===== config.mk =====
export PLATFORM = ihp-sg13g2
export DESIGN_NAME = alu_pipe
export DESIGN_NICKNAME = d
export VERILOG_FILES = /design/src/rtl/alu_pipe.sv
export SDC_FILE = /design/constraint.sdc
export NUM_CORES = 1
export LEC_CHECK = 0
export BUFFER_PORTS_ARGS = -buffer_cell sg13g2_buf_4
export CORE_MARGIN = 20
export CORE_UTILIZATION = 48
export CTS_BUF_LIST = sg13g2_buf_4 sg13g2_buf_8
export DETAILED_ROUTE_END_ITERATION = 10
export GPL_ROUTABILITY_DRIVEN = 0
export PLACE_DENSITY = 0.76
export SLEW_MARGIN = 25
export SYNTH_ARGS = -nofsm -noshare
export SYNTH_HDL_FRONTEND = slang
export SYNTH_SLANG_ARGS = --single-unit
export TNS_END_PERCENT = 30

===== constraint.sdc =====
create_clock -name clk -period 3.55 [get_ports clk]
set_input_delay 0.1775 -clock clk [delete_from_list [all_inputs] [get_ports clk]]
set_output_delay 0.1775 -clock clk [all_outputs]
set_load 0.1 [all_outputs]

===== src/rtl/alu_pipe.sv =====
// alu_pipe: two-stage valid/ready pipelined ALU with status flags,
// optional signed saturation and an internal accumulator.
//   S1 registers the operand beat, S2 computes and registers result and flags.
//   Outputs are driven from S2 registers only; in_ready is combinational.
module alu_pipe #(
    parameter int unsigned WIDTH = 8
) (
    input  logic             clk,
    input  logic             rst_n,
    input  logic             in_valid,
    output logic             in_ready,
    input  logic [WIDTH-1:0] in_a,
    input  logic [WIDTH-1:0] in_b,
    input  logic [2:0]       in_op,
    input  logic             in_sat,
    output logic             out_valid,
    input  logic             out_ready,
    output logic [WIDTH-1:0] out_y,
    output logic             out_zero,
    output logic             out_carry,
    output logic             out_ovf
);

    localparam int unsigned OP_W = 3;

    localparam logic [OP_W-1:0] OP_ADD    = 3'd0;
    localparam logic [OP_W-1:0] OP_SUB    = 3'd1;
    localparam logic [OP_W-1:0] OP_AND    = 3'd2;
    localparam logic [OP_W-1:0] OP_OR     = 3'd3;
    localparam logic [OP_W-1:0] OP_XOR    = 3'd4;
    localparam logic [OP_W-1:0] OP_SLT    = 3'd5;
    localparam logic [OP_W-1:0] OP_ACC    = 3'd6;
    localparam logic [OP_W-1:0] OP_CLRACC = 3'd7;

    localparam logic [WIDTH-1:0] SAT_MAX = {1'b0, {(WIDTH-1){1'b1}}};
    localparam logic [WIDTH-1:0] SAT_MIN = {1'b1, {(WIDTH-1){1'b0}}};

    // S1 operand registers
    logic             s1_valid_q, s1_valid_d;
    logic [WIDTH-1:0] s1_a_q,     s1_a_d;
    logic [WIDTH-1:0] s1_b_q,     s1_b_d;
    logic [OP_W-1:0]  s1_op_q,    s1_op_d;
    logic             s1_sat_q,   s1_sat_d;

    // S2 result registers and accumulator
    logic             out_valid_q, out_valid_d;
    logic [WIDTH-1:0] out_y_q,     out_y_d;
    logic             out_zero_q,  out_zero_d;
    logic             out_carry_q, out_carry_d;
    logic             out_ovf_q,   out_ovf_d;
    logic [WIDTH-1:0] acc_q,       acc_d;

    // Pipeline enables
    logic s2_en;
    logic s1_en;

    // Datapath intermediates
    logic [WIDTH-1:0] add_x;
    logic [WIDTH-1:0] add_y;
    logic [WIDTH:0]   add_r;
    logic [WIDTH:0]   sub_r;
    logic             add_ovf;
    logic             sub_ovf;
    logic             slt_bit;
    logic [WIDTH-1:0] res_y;
    logic             res_carry;
    logic             res_ovf;

    // Stage advance: S2 frees when empty or drained, S1 frees when empty or moving on
    always_comb begin
        s2_en    = !out_valid_q | out_ready;
        s1_en    = !s1_valid_q | s2_en;
        in_ready = s1_en & rst_n;
    end

    // Shared adder/subtractor; ACC reuses the adder with the accumulator as first operand
    always_comb begin
        add_x   = (s1_op_q == OP_ACC) ? acc_q  : s1_a_q;
        add_y   = (s1_op_q == OP_ACC) ? s1_a_q : s1_b_q;
        add_r   = {1'b0, add_x} + {1'b0, add_y};
        sub_r   = {1'b0, s1_a_q} - {1'b0, s1_b_q};
        add_ovf = (add_x[WIDTH-1] == add_y[WIDTH-1]) && (add_r[WIDTH-1] != add_x[WIDTH-1]);
        sub_ovf = (s1_a_q[WIDTH-1] != s1_b_q[WIDTH-1]) && (sub_r[WIDTH-1] != s1_a_q[WIDTH-1]);
        slt_bit = $signed(s1_a_q) < $signed(s1_b_q);
    end

    // Result and flag selection; on overflow the true result has the sign of the first operand
    always_comb begin
        res_y     = '0;
        res_carry = 1'b0;
        res_ovf   = 1'b0;
        case (s1_op_q)
            OP_ADD, OP_ACC: begin
                res_carry = add_r[WIDTH];
                res_ovf   = add_ovf;
                if (s1_sat_q && add_ovf) begin
                    res_y = add_x[WIDTH-1] ? SAT_MIN : SAT_MAX;
                end else begin
                    res_y = add_r[WIDTH-1:0];
                end
            end
            OP_SUB: begin
                res_carry = sub_r[WIDTH];
                res_ovf   = sub_ovf;
                if (s1_sat_q && sub_ovf) begin
                    res_y = s1_a_q[WIDTH-1] ? SAT_MIN : SAT_MAX;
                end else begin
                    res_y = sub_r[WIDTH-1:0];
                end
            end
            OP_AND:    res_y = s1_a_q & s1_b_q;
            OP_OR:     res_y = s1_a_q | s1_b_q;
            OP_XOR:    res_y = s1_a_q ^ s1_b_q;
            OP_SLT:    res_y = {{(WIDTH-1){1'b0}}, slt_bit};
            OP_CLRACC: res_y = '0;
            default:   res_y = '0;
        endcase
    end

    // S1 next state: capture a new beat whenever S1 can advance
    always_comb begin
        s1_valid_d = s1_valid_q;
        s1_a_d     = s1_a_q;
        s1_b_d     = s1_b_q;
        s1_op_d    = s1_op_q;
        s1_sat_d   = s1_sat_q;
        if (s1_en) begin
            s1_valid_d = in_valid;
            if (in_valid) begin
                s1_a_d   = in_a;
                s1_b_d   = in_b;
                s1_op_d  = in_op;
                s1_sat_d = in_sat;
            end
        end
    end

    // S2 next state and accumulator: both move only when the S1 beat advances
    always_comb begin
        out_valid_d = out_valid_q;
        out_y_d     = out_y_q;
        out_zero_d  = out_zero_q;
        out_carry_d = out_carry_q;
        out_ovf_d   = out_ovf_q;
        acc_d       = acc_q;
        if (s2_en) begin
            out_valid_d = s1_valid_q;
            if (s1_valid_q) begin
                out_y_d     = res_y;
                out_zero_d  = (res_y == '0);
                out_carry_d = res_carry;
                out_ovf_d   = res_ovf;
                if (s1_op_q == OP_ACC) begin
                    acc_d = res_y;
                end else if (s1_op_q == OP_CLRACC) begin
                    acc_d = '0;
                end
            end
        end
    end

    // State registers with synchronous active-low reset
    always_ff @(posedge clk) begin
        if (!rst_n) begin
            s1_valid_q  <= 1'b0;
            s1_a_q      <= '0;
            s1_b_q      <= '0;
            s1_op_q     <= '0;
            s1_sat_q    <= 1'b0;
            out_valid_q <= 1'b0;
            out_y_q     <= '0;
            out_zero_q  <= 1'b0;
            out_carry_q <= 1'b0;
            out_ovf_q   <= 1'b0;
            acc_q       <= '0;
        end else begin
            s1_valid_q  <= s1_valid_d;
            s1_a_q      <= s1_a_d;
            s1_b_q      <= s1_b_d;
            s1_op_q     <= s1_op_d;
            s1_sat_q    <= s1_sat_d;
            out_valid_q <= out_valid_d;
            out_y_q     <= out_y_d;
            out_zero_q  <= out_zero_d;
            out_carry_q <= out_carry_d;
            out_ovf_q   <= out_ovf_d;
            acc_q       <= acc_d;
        end
    end

    // Outputs come straight from S2 registers
    always_comb begin
        out_valid = out_valid_q;
        out_y     = out_y_q;
        out_zero  = out_zero_q;
        out_carry = out_carry_q;
        out_ovf   = out_ovf_q;
    end

endmodule


==> results.ini <==
[floorplanning]
start_util_pct=49.3
die_h_um=156
dieArea_mm2=0.0244
fp.dieW_um=156
design.core.area_mm2=0.0132
io_pins=37
taps=0
row_count=30

[sta]
drv_fanout=0
finalCriticalPeriod_ps=2840
tns_ps=0
skew_ps=15.1
report.final.slew_viol_count=0
period_share_pct=80.0
hold_viol=0
tightestPinTransition_ps=540
fin_hold_ws_ps=111
maxSlewHeadroom_pct=78.5
rsz0062_at_grt=no
max_freq_mhz=352
setup_violations=0

[clock_network]
clock_latency_ps=240
hold_buffers=0
cts_tree=done
cts_made_buffers=9
clock_sinks=41
h-tree-depth=3
cts.clk_slew.worst_paths_ps=50
cts_buffer_depth=2
postCtsSetupBuffers=0
cts-resized-gates=0
cts-root-buf=buf_4

[worst_setup_path]
crit_path_top_delay_cell=a221oi_1
crit_arrival_ps=2940
reg2reg_from=s1_op_q[0]
crit_family=compound AO/OA/AOI/OAI gates
max_stage_delay_ps=480
reg2reg_to=out_zero
rr_worst_depth=12
crit_start=s1_op_q[0]
crit_type=flop to flop
crit_path_start_kind=flop
critPathMaxFanout=8
cp_data_required_time_ps=3650
crit_chain=nand3b_1 > buf_1 > buf_1 > mux2_1 > xor2_1 > and3_1 > a221oi_1 > mux2_1 > a22oi_1 > a221oi_1 > nand4_1 > o21ai_1
r2r_slack_ps=710
cp-end-kind=flop
crit_buf_inv=2

[layout]
drive_gt1_share_pct=8.75
area_growth_pct=12.2
nNetsFinal=579
multi_input_area_mm2=0.00396
num-fill-cells=771
antenna_cells=0
seq_area_mm2=0.00201

[global_routing]
grt_max_degree=9
grt_first_pass_wirelength_um=21300
grt_pass1_vias=3478
grt-ovfl-total=0
antenna_found_initial=0
grt.total_usage_pct=7.59

[detailed_routing]
ant_nets=0
firstDrtPassIters=4
drc=0
viasPerCell=6.31
drtIter0Drc=240
wl_um=13400
num_vias=3536
routedWlPerCell_um=23.9

[synthesis]
ys.flop_type=dfrbpq_1
seq_area_frac_synth_pct=30.9
synth_warnings=1
syn_inst=483
syn-cell-area_mm2=0.00650
yosysTopAreaCell=dfrbpq_1
synth-seq-cells=41
yosysUniqueCellTypes=34
synth.area.top_cells=dfrbpq_1 (31%), mux2_1 (9.5%), o21ai_1 (7.3%), and2_1 (6.7%), nand2_1 (5.8%)
synth.avg_cell_area_um2=13.4
yosysTopAreaCellShare_pct=30.9

[worst_hold_path]
whs_path_depth=3
hold_path_startpoint=in_valid
min_path_type=input pin to flop
whs_endpoint=s1_valid_q

[power]
power_density_mw_per_mm2=157
leakage_nw=399
finalPower_mw=1.14
peakVddDrop_uv=3320

[job]
drv_cap=0

[status]
status=finished, final reports clean

[placed_design]
port-buffer-count=36
hpwl_um=10900

-- logic make-up (layout without fill, tap and decap cells) --
group,after synthesis,count (layout),share of synthesized area [%]
AND/OR/NAND/NOR,197,197,26.9
AO/OA/AOI/OAI,122,122,19.5
buffers and inverters,66,103,8.05
flip-flops,41,41,30.9
multiplexers,35,35,9.80
XOR/XNOR,21,21,4.69
other,1,41,0.112
-- worst min-delay path, cell delays in order --
cell and delay (ps):
buf_4 60, a21oi_1 40, nor2b_1 30
-- worst max path at each step --
stage | end | slack, ps | cells past startpoint
floorplan | out_zero | 1550 | 14
global placement | out_zero | 860 | 12
detailed placement | out_zero | 770 | 12
CTS | out_zero | 750 | 12
global route | out_zero | 500 | 12
finish | out_zero | 710 | 12
-- layer usage --
layer / vias to the layer above / wire length, um / GRT usage, %
Metal1: 1799 / - / -
Metal2: 1576 / 7000 / 20.4
Metal3: 159 / 5330 / 10.9
Metal4: 2 / 1040 / 0.266
Metal5: - / 14 / 0
-- power by group --
group          switching, mW  internal [mW]
sequential            0.0156          0.649
clock                  0.117         0.0992
combinational          0.157          0.104
total                  0.290          0.852
-- stage by stage --
step	cells	instance area (um2)	utilization, %	setup slack (ps)
3_5_place_dp	544	7120	54.0	773
5_1_grt	560	7280	55.3	500
2_1_floorplan	523	6790	-	1550
6_report	560	7280	55.3	711
4_1_cts	560	7280	55.3	754
3_3_place_gp	544	7120	54.0	857
-- Yosys cell counts, types with 4 or more instances --
cell and count:
a21o_1 11, a21oi_1 32, a221oi_1 19, a22oi_1 7, and2_1 48, and3_1 4
and4_1 6, buf_1 31, buf_2 7, dfrbpq_1 41, inv_1 22, mux2_1 34
nand2_1 52, nand2b_1 11, nand3_1 7, nand4_1 5, nor2_1 23, nor2b_1 12
nor3_1 13, o21ai_1 52, or2_1 5, or3_1 4, xnor2_1 13, xor2_1 8
-- cell usage in the layout (no fill, tap or decap), types with 5 or more instances in the layout --
master | netlist | routed
nor2b_1 | 12 | 12
buf_4 | 3 | 45
nand4_1 | 5 | 5
tiehi | 1 | 41
xnor2_1 | 13 | 13
and4_1 | 6 | 6
a221oi_1 | 19 | 19
nor3_1 | 13 | 13
or2_1 | 5 | 5
and2_1 | 48 | 48
a21oi_1 | 32 | 32
xor2_1 | 8 | 8
a21o_1 | 11 | 11
nor2_1 | 23 | 23
a22oi_1 | 7 | 7
nand2b_1 | 11 | 11
nand3_1 | 7 | 7
nand2_1 | 52 | 52
inv_1 | 22 | 29
dfrbpq_1 | 41 | 41
o21ai_1 | 52 | 52
buf_1 | 31 | 29
mux2_1 | 34 | 34
-- flip-flops by register name, summed over array words and instances, names as in the netlist --
| signal | cells |
|---|---|
| acc_q | 8 |
| s1_a_q | 8 |
| out_valid | 1 |
| s1_b_q | 8 |
| s1_valid_q | 1 |
| s1_sat_q | 1 |
| out_ovf | 1 |
| out_zero | 1 |
| out_y | 8 |
| out_carry | 1 |
| s1_op_q | 3 |
-- layout make-up --
class | count | area share [%]
multi-input cells | 375 | 54.3
flip-flops and latches | 41 | 27.6
repair buffers | 65 | 10.1
tie cells | 41 | 4.08
clock buffers | 9 | 1.79
inverters | 22 | 1.64
clock inverters | 7 | 0.523
(Power assumes the default switching activity.)
